### src/rtl/lsu_pkg.sv
// Shared types and constants for the word load/store unit that drives a byte-wide data memory.
package lsu_pkg;

    typedef enum logic [1:0] {
        ST_IDLE,
        ST_ACCESS,
        ST_DRAIN,
        ST_RESP
    } lsu_state_t;

    localparam int LSU_BEATS = 4;
    localparam int LANE_W    = 8;
    localparam int BEAT_W    = $clog2(LSU_BEATS);

endpackage

### src/rtl/lsu_byte_lane.sv
// Byte lane steering: picks the store byte for a beat and merges a returned load byte into the word.
module lsu_byte_lane
    import lsu_pkg::*;
(
    input  logic [31:0]       word,
    input  logic [BEAT_W-1:0] wsel,
    output logic [LANE_W-1:0] wbyte,
    input  logic [31:0]       asm_word,
    input  logic [BEAT_W-1:0] rsel,
    input  logic              rd_en,
    input  logic [LANE_W-1:0] rd_byte,
    output logic [31:0]       asm_next
);

    always_comb begin
        wbyte    = word[wsel*LANE_W +: LANE_W];
        asm_next = asm_word;
        if (rd_en) begin
            asm_next[rsel*LANE_W +: LANE_W] = rd_byte;
        end
    end

endmodule

### src/rtl/load_store_unit.sv
// Word lw/sw engine over an 8-bit memory: four little-endian byte beats per access.
// Optional alignment rejection is enabled by defining LSU_ALIGN_CHECK_EN.
module load_store_unit
    import lsu_pkg::*;
(
    input  logic        clk,
    input  logic        rst_n,
    input  logic        req_valid,
    output logic        req_ready,
    input  logic        req_write,
    input  logic [31:0] req_addr,
    input  logic [31:0] req_wdata,
    output logic        rsp_valid,
    output logic [31:0] rsp_rdata,
    output logic        rsp_err,
    output logic [31:0] mem_addr,
    output logic        mem_re,
    output logic        mem_we,
    output logic [7:0]  mem_wdata,
    input  logic [7:0]  mem_rdata
);

    localparam logic [BEAT_W-1:0] LAST_BEAT = BEAT_W'(LSU_BEATS - 1);

    lsu_state_t        state;
    logic [BEAT_W-1:0] beat;
    logic [BEAT_W-1:0] next_beat;
    logic              cap_write;
    logic [31:0]       cap_word;
    logic [31:0]       asm_word;
    logic [31:0]       asm_next;
    logic              rd_en_q;
    logic [BEAT_W-1:0] rd_sel_q;
    logic [LANE_W-1:0] wbyte_next;
    logic              misaligned;

    assign next_beat = beat + BEAT_W'(1);

`ifdef LSU_ALIGN_CHECK_EN
    assign misaligned = (req_addr[1:0] != 2'b00);
`else
    assign misaligned = 1'b0;
`endif

    lsu_byte_lane u_lane (
        .word     (cap_word),
        .wsel     (next_beat),
        .wbyte    (wbyte_next),
        .asm_word (asm_word),
        .rsel     (rd_sel_q),
        .rd_en    (rd_en_q),
        .rd_byte  (mem_rdata),
        .asm_next (asm_next)
    );

    // Memory read data lags the strobe by one cycle, so the lane index and
    // enable are delayed copies of the beat counter and read strobe.
    always_ff @(posedge clk or negedge rst_n) begin
        if (!rst_n) begin
            state     <= ST_IDLE;
            beat      <= '0;
            cap_write <= 1'b0;
            cap_word  <= '0;
            asm_word  <= '0;
            rd_en_q   <= 1'b0;
            rd_sel_q  <= '0;
            req_ready <= 1'b1;
            rsp_valid <= 1'b0;
            rsp_rdata <= '0;
            rsp_err   <= 1'b0;
            mem_addr  <= '0;
            mem_re    <= 1'b0;
            mem_we    <= 1'b0;
            mem_wdata <= '0;
        end else begin
            rd_en_q  <= mem_re;
            rd_sel_q <= beat;
            asm_word <= asm_next;
            case (state)
                ST_IDLE: begin
                    if (req_valid) begin
                        cap_write <= req_write;
                        cap_word  <= req_wdata;
                        beat      <= '0;
                        asm_word  <= '0;
                        req_ready <= 1'b0;
                        if (misaligned) begin
                            state     <= ST_RESP;
                            rsp_valid <= 1'b1;
                            rsp_err   <= 1'b1;
                            rsp_rdata <= '0;
                        end else begin
                            state     <= ST_ACCESS;
                            mem_addr  <= req_addr;
                            mem_we    <= req_write;
                            mem_re    <= ~req_write;
                            mem_wdata <= req_write ? req_wdata[LANE_W-1:0] : '0;
                        end
                    end
                end
                ST_ACCESS: begin
                    if (beat == LAST_BEAT) begin
                        state     <= ST_DRAIN;
                        mem_addr  <= '0;
                        mem_re    <= 1'b0;
                        mem_we    <= 1'b0;
                        mem_wdata <= '0;
                    end else begin
                        beat      <= next_beat;
                        mem_addr  <= mem_addr + 32'd1;
                        mem_wdata <= cap_write ? wbyte_next : '0;
                    end
                end
                ST_DRAIN: begin
                    state     <= ST_RESP;
                    beat      <= '0;
                    rsp_valid <= 1'b1;
                    rsp_err   <= 1'b0;
                    rsp_rdata <= cap_write ? 32'd0 : asm_next;
                end
                ST_RESP: begin
                    state     <= ST_IDLE;
                    req_ready <= 1'b1;
                    rsp_valid <= 1'b0;
                    rsp_err   <= 1'b0;
                    rsp_rdata <= '0;
                end
                default: begin
                    state <= ST_IDLE;
                end
            endcase
        end
    end

endmodule

### config.mk
export PLATFORM = ihp-sg13g2
export DESIGN_NAME = load_store_unit
export DESIGN_NICKNAME = d
export VERILOG_FILES = /design/src/rtl/lsu_pkg.sv /design/src/rtl/lsu_byte_lane.sv /design/src/rtl/load_store_unit.sv
export SDC_FILE = /design/constraint.sdc
export NUM_CORES = 1
export LEC_CHECK = 0
export BUFFER_PORTS_ARGS = -buffer_cell sg13g2_buf_2
export CORE_MARGIN = 18
export CORE_UTILIZATION = 40
export DETAILED_ROUTE_END_ITERATION = 10
export GPL_TIMING_DRIVEN = 0
export PLACE_DENSITY_LB_ADDON = 0.1
export REMOVE_ABC_BUFFERS = 1
export SKIP_CTS_REPAIR_TIMING = 1
export SLEW_MARGIN = 20
export SYNTH_ARGS = -nofsm -noshare
export SYNTH_HDL_FRONTEND = slang
export SYNTH_SLANG_ARGS = --single-unit
### constraint.sdc
create_clock -name clk -period 1.3 [get_ports clk]
set_clock_uncertainty 0.1 [all_clocks]
set_input_delay 0.26 -clock clk [delete_from_list [all_inputs] [get_ports clk]]
set_output_delay 0.26 -clock clk [all_outputs]
set_load 0.05 [all_outputs]
# Yosys cells after proc, flatten, opt, wreduce, memory -nomap -nowiden
# Cells that the tools add are included.
[totals] ff_bits=148 inputBits=76 out_inout_bits=77 wordCells=67
[op_classes] addsub=3 eq_ne=7 shifts=3 muxes=28 bitwise_logic=1 reduce_logical=11
[op_table] op="$mux W32" count=6
[op_table] op="$pmux W32 S2" count=2
[op_table] op="$neg A5 Y34" count=1
[op_table] op="$shift A8 B34 Y32 const A" count=1
[op_table] op="$shiftx A8 B34 Y32" count=1
[op_table] op="$add A32 B1 Y32 const B" count=1
[op_table] op="$bwmux W32" count=1
[op_table] op="$mux W8" count=4
[op_table] op="$shiftx A32 B6 Y8" count=1
[op_table] op="$pmux W8 S2" count=1
[op_table] op="$mux W2" count=4
[op_table] op="$pmux W1 S2" count=4
[op_table] op="$pmux W2 S4" count=1
[op_table] op="$reduce_and A2 Y1" count=4
[op_table] op="$eq A2 B2 Y1 const B" count=3
[op_table] op="$ne A2 B2 Y1 const B" count=3
[op_table] op="$pmux W2 S3" count=1
[op_table] op="$reduce_and A3 Y1" count=2
[op_table] op="$reduce_bool A2 Y1" count=3
[op_table] op="$mux W1" count=4
[op_table] op="$reduce_bool A3 Y1" count=1
[op_table] op="$add A2 B1 Y2 const B" count=1
[op_table] op="$eq A2 B1 Y1 const B" count=1
[op_table] op="$logic_not A2 Y1" count=1
[op_table] op="$not A1 Y1" count=1

# Logic depth before layout (Yosys ltp)
# Gate-level depths: netlist of the first run.
[logic_depth] depth_word=6 depth_mapped=8 ltp_nobuf=5

# By module
# From an unflattened synthesis of the first run, not the netlist that was laid out.
[hier_totals] cells_unflattened=642 area_unflattened_um2=12466.0
[by_module_without_submodules] mod="load_store_unit" n_inst=1 cells_per_inst=592 area_per_inst_um2=11477.1 seq_area_each_um2=7250.3
[by_module_without_submodules] mod="lsu_byte_lane" n_inst=1 cells_per_inst=50 area_per_inst_um2=988.8 seq_area_each_um2=0.0

# Worst setup path before layout of the first run
# No wires, ideal clock.
[synth_path] path_type="reg-to-reg" from="register mem_addr[1]" to="register mem_addr[23]" setup_time_ps=120 t_arrival_ps=1276 required_ps=1080 path_slack_ps=-196 stages_incl_launch_ff=7 path_buffers=1 synth_period_minus_slack_ps=1496 cell_sequence="dfrbpq_1 > nand4_1 > nor4_2 > and2_1 > buf_4 > o21ai_1 > a21o_1"
[synth_via] elab_chain_cells=3
[synth_rtl] element="from (decl)" line="load_store_unit.sv:16" rtl="output logic [31:0] mem_addr,"
[synth_rtl] element="from (signal assigned)" line="load_store_unit.sv:94" rtl="mem_addr <= req_addr;"
[synth_rtl] element="from (signal assigned)" line="load_store_unit.sv:110" rtl="mem_addr <= mem_addr + 32'd1;"
[synth_rtl] element="$add A32 B1 Y32" line="load_store_unit.sv:110"
[synth_rtl] element="$mux W32" line="load_store_unit.sv:102" rtl="if (beat == LAST_BEAT) begin"
[synth_rtl] element="$pmux W32 S2" line="load_store_unit.sv:79" rtl="case (state)"
# Every way passes these cells.
# A chain may end at the register's enable or synchronous reset.

# Worst setup path in the final report of the first run
[layout_path] from="register mem_addr[10]" to="register mem_addr[28]"
# Same word-level chain as after synthesis.

==> results_dict.tcl, run 1 <==
set metrics [dict create \
    status "complete, but fails checks" \
    violations "fanout limit, setup timing" \
    area_delta_synth_final_pct 39.5 \
    fin_crit_ns 1.33 \
    clk_pin_slew_ns 0.03 \
    yosysTopAreaCell "dfrbpq_1" \
    setup_viol 4 \
    metal2Wirelength_mm 14.9 \
    seqCellArea_mm2 0.00728 \
    place_area_mm2 0.0140 \
    hold_violations 0 \
    ir_drop_mv 17.6 \
    end_kind "flop" \
    critPathKind "reg -> reg" \
    required_ns 1.45 \
    clock-sinks 148 \
    start_util 0.406 \
    ant_nets 0 \
    dp_hpwl_mm 21.2 \
    grt.total_usage 0.0839 \
    grt_pass1_wl_mm 42.7 \
    core_area_mm2 0.0305 \
    setup_slack_ns -0.0308 \
    switching_share 0.285 \
    cts_tree "done" \
    internal_power_w 0.0154 \
    tightest_slew_ns 0.251 \
    htreeDepth 5 \
    cts_buffer_depth 3 \
    worstSkewPairLatency_ns 0.37 \
    finalWeightedCongestion 0.528 \
    multiInputGateArea_mm2 0.00453 \
    grt_pass1_vias 5928 \
    drc 0 \
    drt_wl_total_mm 29.3 \
    antennaDiodeCount 0 \
    route.metal4.wl_um 847 \
    viasPerCell 5.95 \
    ys_ff_latch 148 \
    fmax_mhz 751 \
    first_pass_iters 4 \
    drive_gt1_frac 0.297 \
    grt_overflow_total 0 \
    syn-cell-area_mm2 0.0124 \
    path_max_fanout 8 \
    power_density_mw_per_mm2 1240 \
    fin_nets 1040 \
    die_x_um 212 \
    cts-root-buf "buf_8" \
    vias 5795 \
    nWellTaps 0 \
    die-area_mm2 0.0449 \
    timing.slew.headroom 0.900 \
    drtIter0Drc 250 \
    final_common_cell "buf_2" \
    crit_arrival_ns 1.48 \
    metal3_length_mm 13.5 \
    clkPwrFrac 0.246 \
    most-common-layout-cells "169 x buf_2, 134 x dfrbpq_1, 83 x buf_1" \
    critPathLaunchType "flop" \
    design_area_mm2 0.0173 \
    synthCells 625 \
    num_rows 46 \
    numCtsBuffers 49 \
    power.total_w 0.0215 \
    synth_cell_types 29 \
    yosys-top-cells-area "dfrbpq_1 59%, mux2_1 9.8%, a22oi_1 5.0%, o21ai_1 2.7%, nor2b_1 2.6%" \
    synth_top_area_frac 0.586 \
    drv_slew 0 \
    cap_violations 0 \
    ys_warn_count 1 \
    grt_max_degree 17 \
    avgSynthCellArea_um2 19.8 \
    drv_fanout 1 \
    p_switching_w 0.00612 \
    antenna_found_initial 0 \
    pwr-share-seq 0.444 \
    die_y_um 212 \
    min_path_type "in -> reg" \
    period_share 1.02 \
    post-route-util 0.566 \
    io_buffers 151 \
    wire_per_inst_um 30.1 \
    fillers 1636 \
    io_pins 153 \
    seq_area_frac_synth 0.586 \
    p_comb_frac 0.311 \
    p_leak_nw 959 \
    rsz0062_at_grt "yes" \
]
## cell type report
type,count,area share
tie,1,0.000421
clock inverter,12,0.00379
multi-input combinational,373,0.263
inverter,57,0.0183
timing repair buffer,334,0.206
sequential,148,0.422
clock buffer,49,0.0872
## cell families after synthesis
kind of cell	count (synthesis)	synth area share
simple gates	180	0.137
mux	75	0.123
other cells	1	0.000587
buf+inv	103	0.0549
compound gates	118	0.0983
flops	148	0.586
## worst max-delay path: stages (launching register included)
cell and delay [ns]:
dfrbpq_2 0.19, buf_8 0.08, and4_1 0.16, and4_2 0.20
buf_2 0.10, nand3_1 0.13, or4_1 0.20, nand3_1 0.05
## final timing paths
path	end	slack [ns]	cells past startpoint	startpoint
worst max-delay path	mem_addr[28]$_DFFE_PN0P_	-0.03	7	mem_addr[10]$_DFFE_PN0P_
max in group asynchronous	asm_word[4]$_DFF_PN0_	0.12	5	rst_n
worst min-delay path	mem_addr[11]$_DFFE_PN0P_	0.004	3	req_addr[11]
worst max register to register	mem_addr[28]$_DFFE_PN0P_	-0.03	7	mem_addr[10]$_DFFE_PN0P_
min in group asynchronous	state[0]$_DFFE_PN0P_	0.19	2	rst_n
worst min register to register	rd_en_q$_DFF_PN0_	0.12	0	mem_re$_DFFE_PN0P_
## power by group through the flow
stage | combinational, W | clock [W] | sequential (W)
finish | 0.00667 | 0.00528 | 0.00953
global route | 0.00720 | 0.00556 | 0.00968
CTS | 0.00585 | 0.00533 | 0.00950
detailed placement | 0.00582 | 0 | 0.00954
global placement | 0.00544 | 0 | 0.00964
floorplan | 0.00278 | 0 | 0.0105
## per-stage QoR
stage | hold slack, ns | worst slack [ns] | std cells | TNS (ns)
global placement | 0.121 | -5.40 | 730 | -704.23
global route | -0.00167 | -0.0913 | 974 | -1.27
detailed placement | 0.120 | -0.682 | 812 | -46.05
CTS | -0.0529 | -0.697 | 873 | -35.81
floorplan | 0.177 | -3.08 | 579 | -291.71
finish | 0.00446 | -0.0308 | 974 | -0.0761
## cell usage after synthesis
cell and n:
buf_2 11, and4_1 7, nor3_2 1, or4_1 2
nand2_1 44, and2_1 6, nand4_1 15, mux2_1 67
nor3_1 7, nor2_1 10, nand2b_1 5, buf_1 33
mux4_1 8, a221oi_1 4, buf_4 2, nor2b_1 36
inv_1 57, a21o_1 6, and3_1 4, a22oi_1 57
nor4_2 3, o21ai_1 37, nor4_1 4, nand3b_1 3
nand3_1 32, tielo 1, a21oi_1 14, dfrbpq_1 148
or3_1 1
## sequential cells by signal (all words and copies together), names as in the netlist
register and flops:
mem_addr 32, req_ready 1, mem_re 1, cap_write 1, rsp_rdata 32, asm_word 32, mem_we 1, state 2
rd_sel_q 2, rd_en_q 1, cap_word 32, rsp_valid 1, mem_wdata 8, beat 2
## metal layers
layer | vias to the layer above | part of all wire | GRT usage
Metal1 | 3023 | - | -
Metal2 | 2665 | 0.51 | 0.195
Metal3 | 107 | 0.46 | 0.144
Metal4 | 0 | 0.029 | 0.00168
Metal5 | - | 0 | 0
Power figures use the tool's default switching activity.
==> run 2, diff against run 1 <==
- SYNTH_HIERARCHICAL: default -> 1
==> run 2 against run 1 <==
Largest cell class unchanged. Synthesized cell count grew 2.7%. Combinational power grew 16%. Power grew 5.7%. The flow still finishes with violations (fanout limit, setup timing). Design area grew 1.3%. Final cell count grew 1.4%. Global-route usage grew 0.12 points. Non-clock buffer count shrank 4. Clock power is essentially flat. Highest routed layer unchanged. Flip-flop and latch count is the same. Critical path type unchanged. Via count grew 2.1%.
==> results_dict.tcl, run 2 <==
set metrics [dict create \
    fmax_mhz 726 \
    required_ns 1.45 \
    setup_viol 20 \
    drtIter0Drc 353 \
    timing.hold.ws_ns 0.00972 \
    drv_fanout 1 \
    path_depth 6 \
    drc 0 \
    tightest_slew_ns 0.247 \
    p_comb_frac 0.341 \
    htreeDepth 5 \
    ys_warn_count 4 \
    timing.slew.headroom 0.901 \
    worstSkewPairLatency_ns 0.37 \
    max_stage_delay_ns 0.26 \
    status "complete, but fails checks" \
    violations "fanout limit, setup timing" \
    cts-root-buf "buf_8" \
    grt_busiest_layer "Metal2" \
    setup_slack_ns -0.0777 \
    core_area_mm2 0.0306 \
    cts_tree "done" \
    ff2ff_path_depth 6 \
    first_pass_iters 6 \
    num_rows 46 \
    rsz0062_at_grt "yes" \
    ir_drop_mv 18.0 \
    wire_per_inst_um 30.3 \
    synth_cell_types 32 \
    fin_nets 1054 \
    avgSynthCellArea_um2 19.4 \
    finalWeightedCongestion 0.539 \
    antennaDiodeCount 0 \
    synth.area.mux_share 0.123 \
    metal2_usage 0.199 \
    global_route.usage.metal3 0.145 \
    synth_compound_area_frac 0.112 \
    synth-simple-area-share 0.129 \
    drt_wl_total_mm 30.0 \
    most-common-layout-cells "161 x buf_2, 136 x dfrbpq_1, 82 x buf_1" \
    end_kind "flop" \
    pwr-share-seq 0.426 \
    die-area_mm2 0.0452 \
    seq_area_frac_synth 0.582 \
    drive_gt1_frac 0.300 \
    yosysMostFrequentCell "dfrbpq_1" \
    timing.rr.start "mem_addr[16]$_DFFE_PN0P_" \
    power_density_mw_per_mm2 1300 \
    antenna_found_initial 0 \
    cts_buffer_depth 3 \
    synthCells 642 \
    synth_comb_area_leader "simple AND/OR/NAND/NOR gates" \
    syn-cell-area_mm2 0.0125 \
    grt.total_usage 0.0851 \
    ant_nets 0 \
    yosys-top-cells-area "dfrbpq_1 58%, mux2_1 9.9%, a22oi_1 5.9%, o21ai_1 3.6%, nor2b_1 2.5%" \
    nWellTaps 0 \
    synth_flop_cell "dfrbpq_1" \
    drv_slew 0 \
    crit_family "simple AND/OR/NAND/NOR gates" \
    period_share 1.06 \
    synth_top_area_frac 0.582 \
    numCtsBuffers 49 \
    cap_violations 0 \
    synth_commonest_cells "148 x dfrbpq_1, 68 x a22oi_1, 68 x mux2_1" \
    hold_violations 0 \
    grt_util_metal4 0.00206 \
    area_delta_synth_final_pct 40.2 \
    critPathKind "reg -> reg" \
    grt_pass1_wl_mm 43.4 \
    start_util 0.407 \
    hp-start "req_addr[20]" \
    place_area_mm2 0.0141 \
    vias 5917 \
    grt_pass1_vias 5999 \
    final_common_cell "buf_2" \
    io_buffers 151 \
    min_path_type "in -> reg" \
    synthXorXnorAreaFrac 0.00233 \
    clk_pin_slew_ns 0.03 \
    io_pins 153 \
    critPathLaunchType "flop" \
    cp_num_buf_inv 1 \
    switching_share 0.296 \
    viasPerCell 5.99 \
    path_max_fanout 8 \
    clock-sinks 148 \
    p_switching_w 0.00672 \
    min_path_cells 3 \
    die_y_um 213 \
    grt_overflow_total 0 \
    yosysTopAreaCell "dfrbpq_1" \
    p_leak_nw 971 \
    crit_arrival_ns 1.53 \
    ys_ff_latch 148 \
    crit_slowest_cell "dfrbpq_1" \
    internal_power_w 0.0160 \
    clkPwrFrac 0.234 \
    startpoint "mem_addr[16]$_DFFE_PN0P_" \
    dp_hpwl_mm 21.7 \
    cp_cell_sequence "and4_1 -> and4_2 -> nand4_1 -> buf_2 -> or4_1 -> nand3_1" \
    design_area_mm2 0.0175 \
    grt_max_degree 17 \
    die_x_um 213 \
    fin_crit_ns 1.38 \
]
==> run 2: changes by cell type after synthesis, moves of 5 or more <==
cell      before  now
buf_2         11    4
nand2b_1       5   11
nand4_1       15   10
buf_1         33   40
nor2_1        10   26
o21ai_1       37   50
a22oi_1       57   68
nand2_1       44   37
inv_1         57   52
==> run 2: final timing paths <==
| check | endpoint | slack (ns) |
|---|---|---|
| max | mem_addr[29]$_DFFE_PN0P_ | -0.08 |
| min | mem_addr[20]$_DFFE_PN0P_ | 0.01 |
| max reg2reg | mem_addr[29]$_DFFE_PN0P_ | -0.08 |
| min reg2reg | rd_en_q$_DFF_PN0_ | 0.13 |
| max in group asynchronous | cap_word[8]$_DFFE_PN0P_ | 0.14 |
| min in group asynchronous | mem_wdata[4]$_DFFE_PN0P_ | 0.37 |
==> run 2: layer usage <==
metal | wire [um] | share of wire | vias to the layer above
Metal1 | - | - | 3075
Metal2 | 15400 | 0.51 | 2737
Metal3 | 13900 | 0.46 | 105
Metal4 | 685 | 0.023 | 0
Metal5 | 0 | 0 | -
==> run 2: cell families (layout without fill, tap and decap cells) <==
family                    after synthesis  count (layout)
and+or+nand+nor                       177             177
DFF                                   148             148
other                                   1               1
muxes                                  76              76
AOI/OAI and AO/OA                     139             139
buffers and inverters                  99             445
xor gates and xnor gates                2               2
==> run 2: final cells by class <==
type | instances | area, um2
Tie cell | 1 | 7.26
Timing Repair Buffer | 330 | 3640
Clock buffer | 49 | 1500
Sequential cell | 148 | 7270
Inverter | 54 | 310
Clock inverter | 12 | 65.3
Fill cell | 1599 | 13200
Multi-Input combinational cell | 394 | 4680
==> run 2: worst min-delay path, cell delays in order <==
cell and delay, ns:
buf_2 0.06, a22oi_1 0.06, nand3_1 0.04
==> run 2: power groups by stage <==
stage / sequential, W / clock [W] / combinational (W)
6_report: 0.00966 / 0.00531 / 0.00773
3_5_place_dp: 0.00969 / 0 / 0.00657
5_1_grt: 0.00981 / 0.00556 / 0.00832
2_1_floorplan: 0.0108 / 0 / 0.00333
4_1_cts: 0.00965 / 0.00534 / 0.00660
3_3_place_gp: 0.00970 / 0 / 0.00616
==> run 2: metrics by stage <==
step           utilization  TNS (ns)  setup WS (ns)  instances  power [W]
3_3_place_gp         0.441   -462.05          -2.88        748     0.0159
5_1_grt              0.571     -2.96         -0.174        988     0.0237
2_1_floorplan            -   -142.98          -1.53        597     0.0141
6_report             0.571    -0.638        -0.0777        988     0.0227
4_1_cts              0.511    -43.30         -0.789        888     0.0216
3_5_place_dp         0.459    -55.97         -0.790        827     0.0163
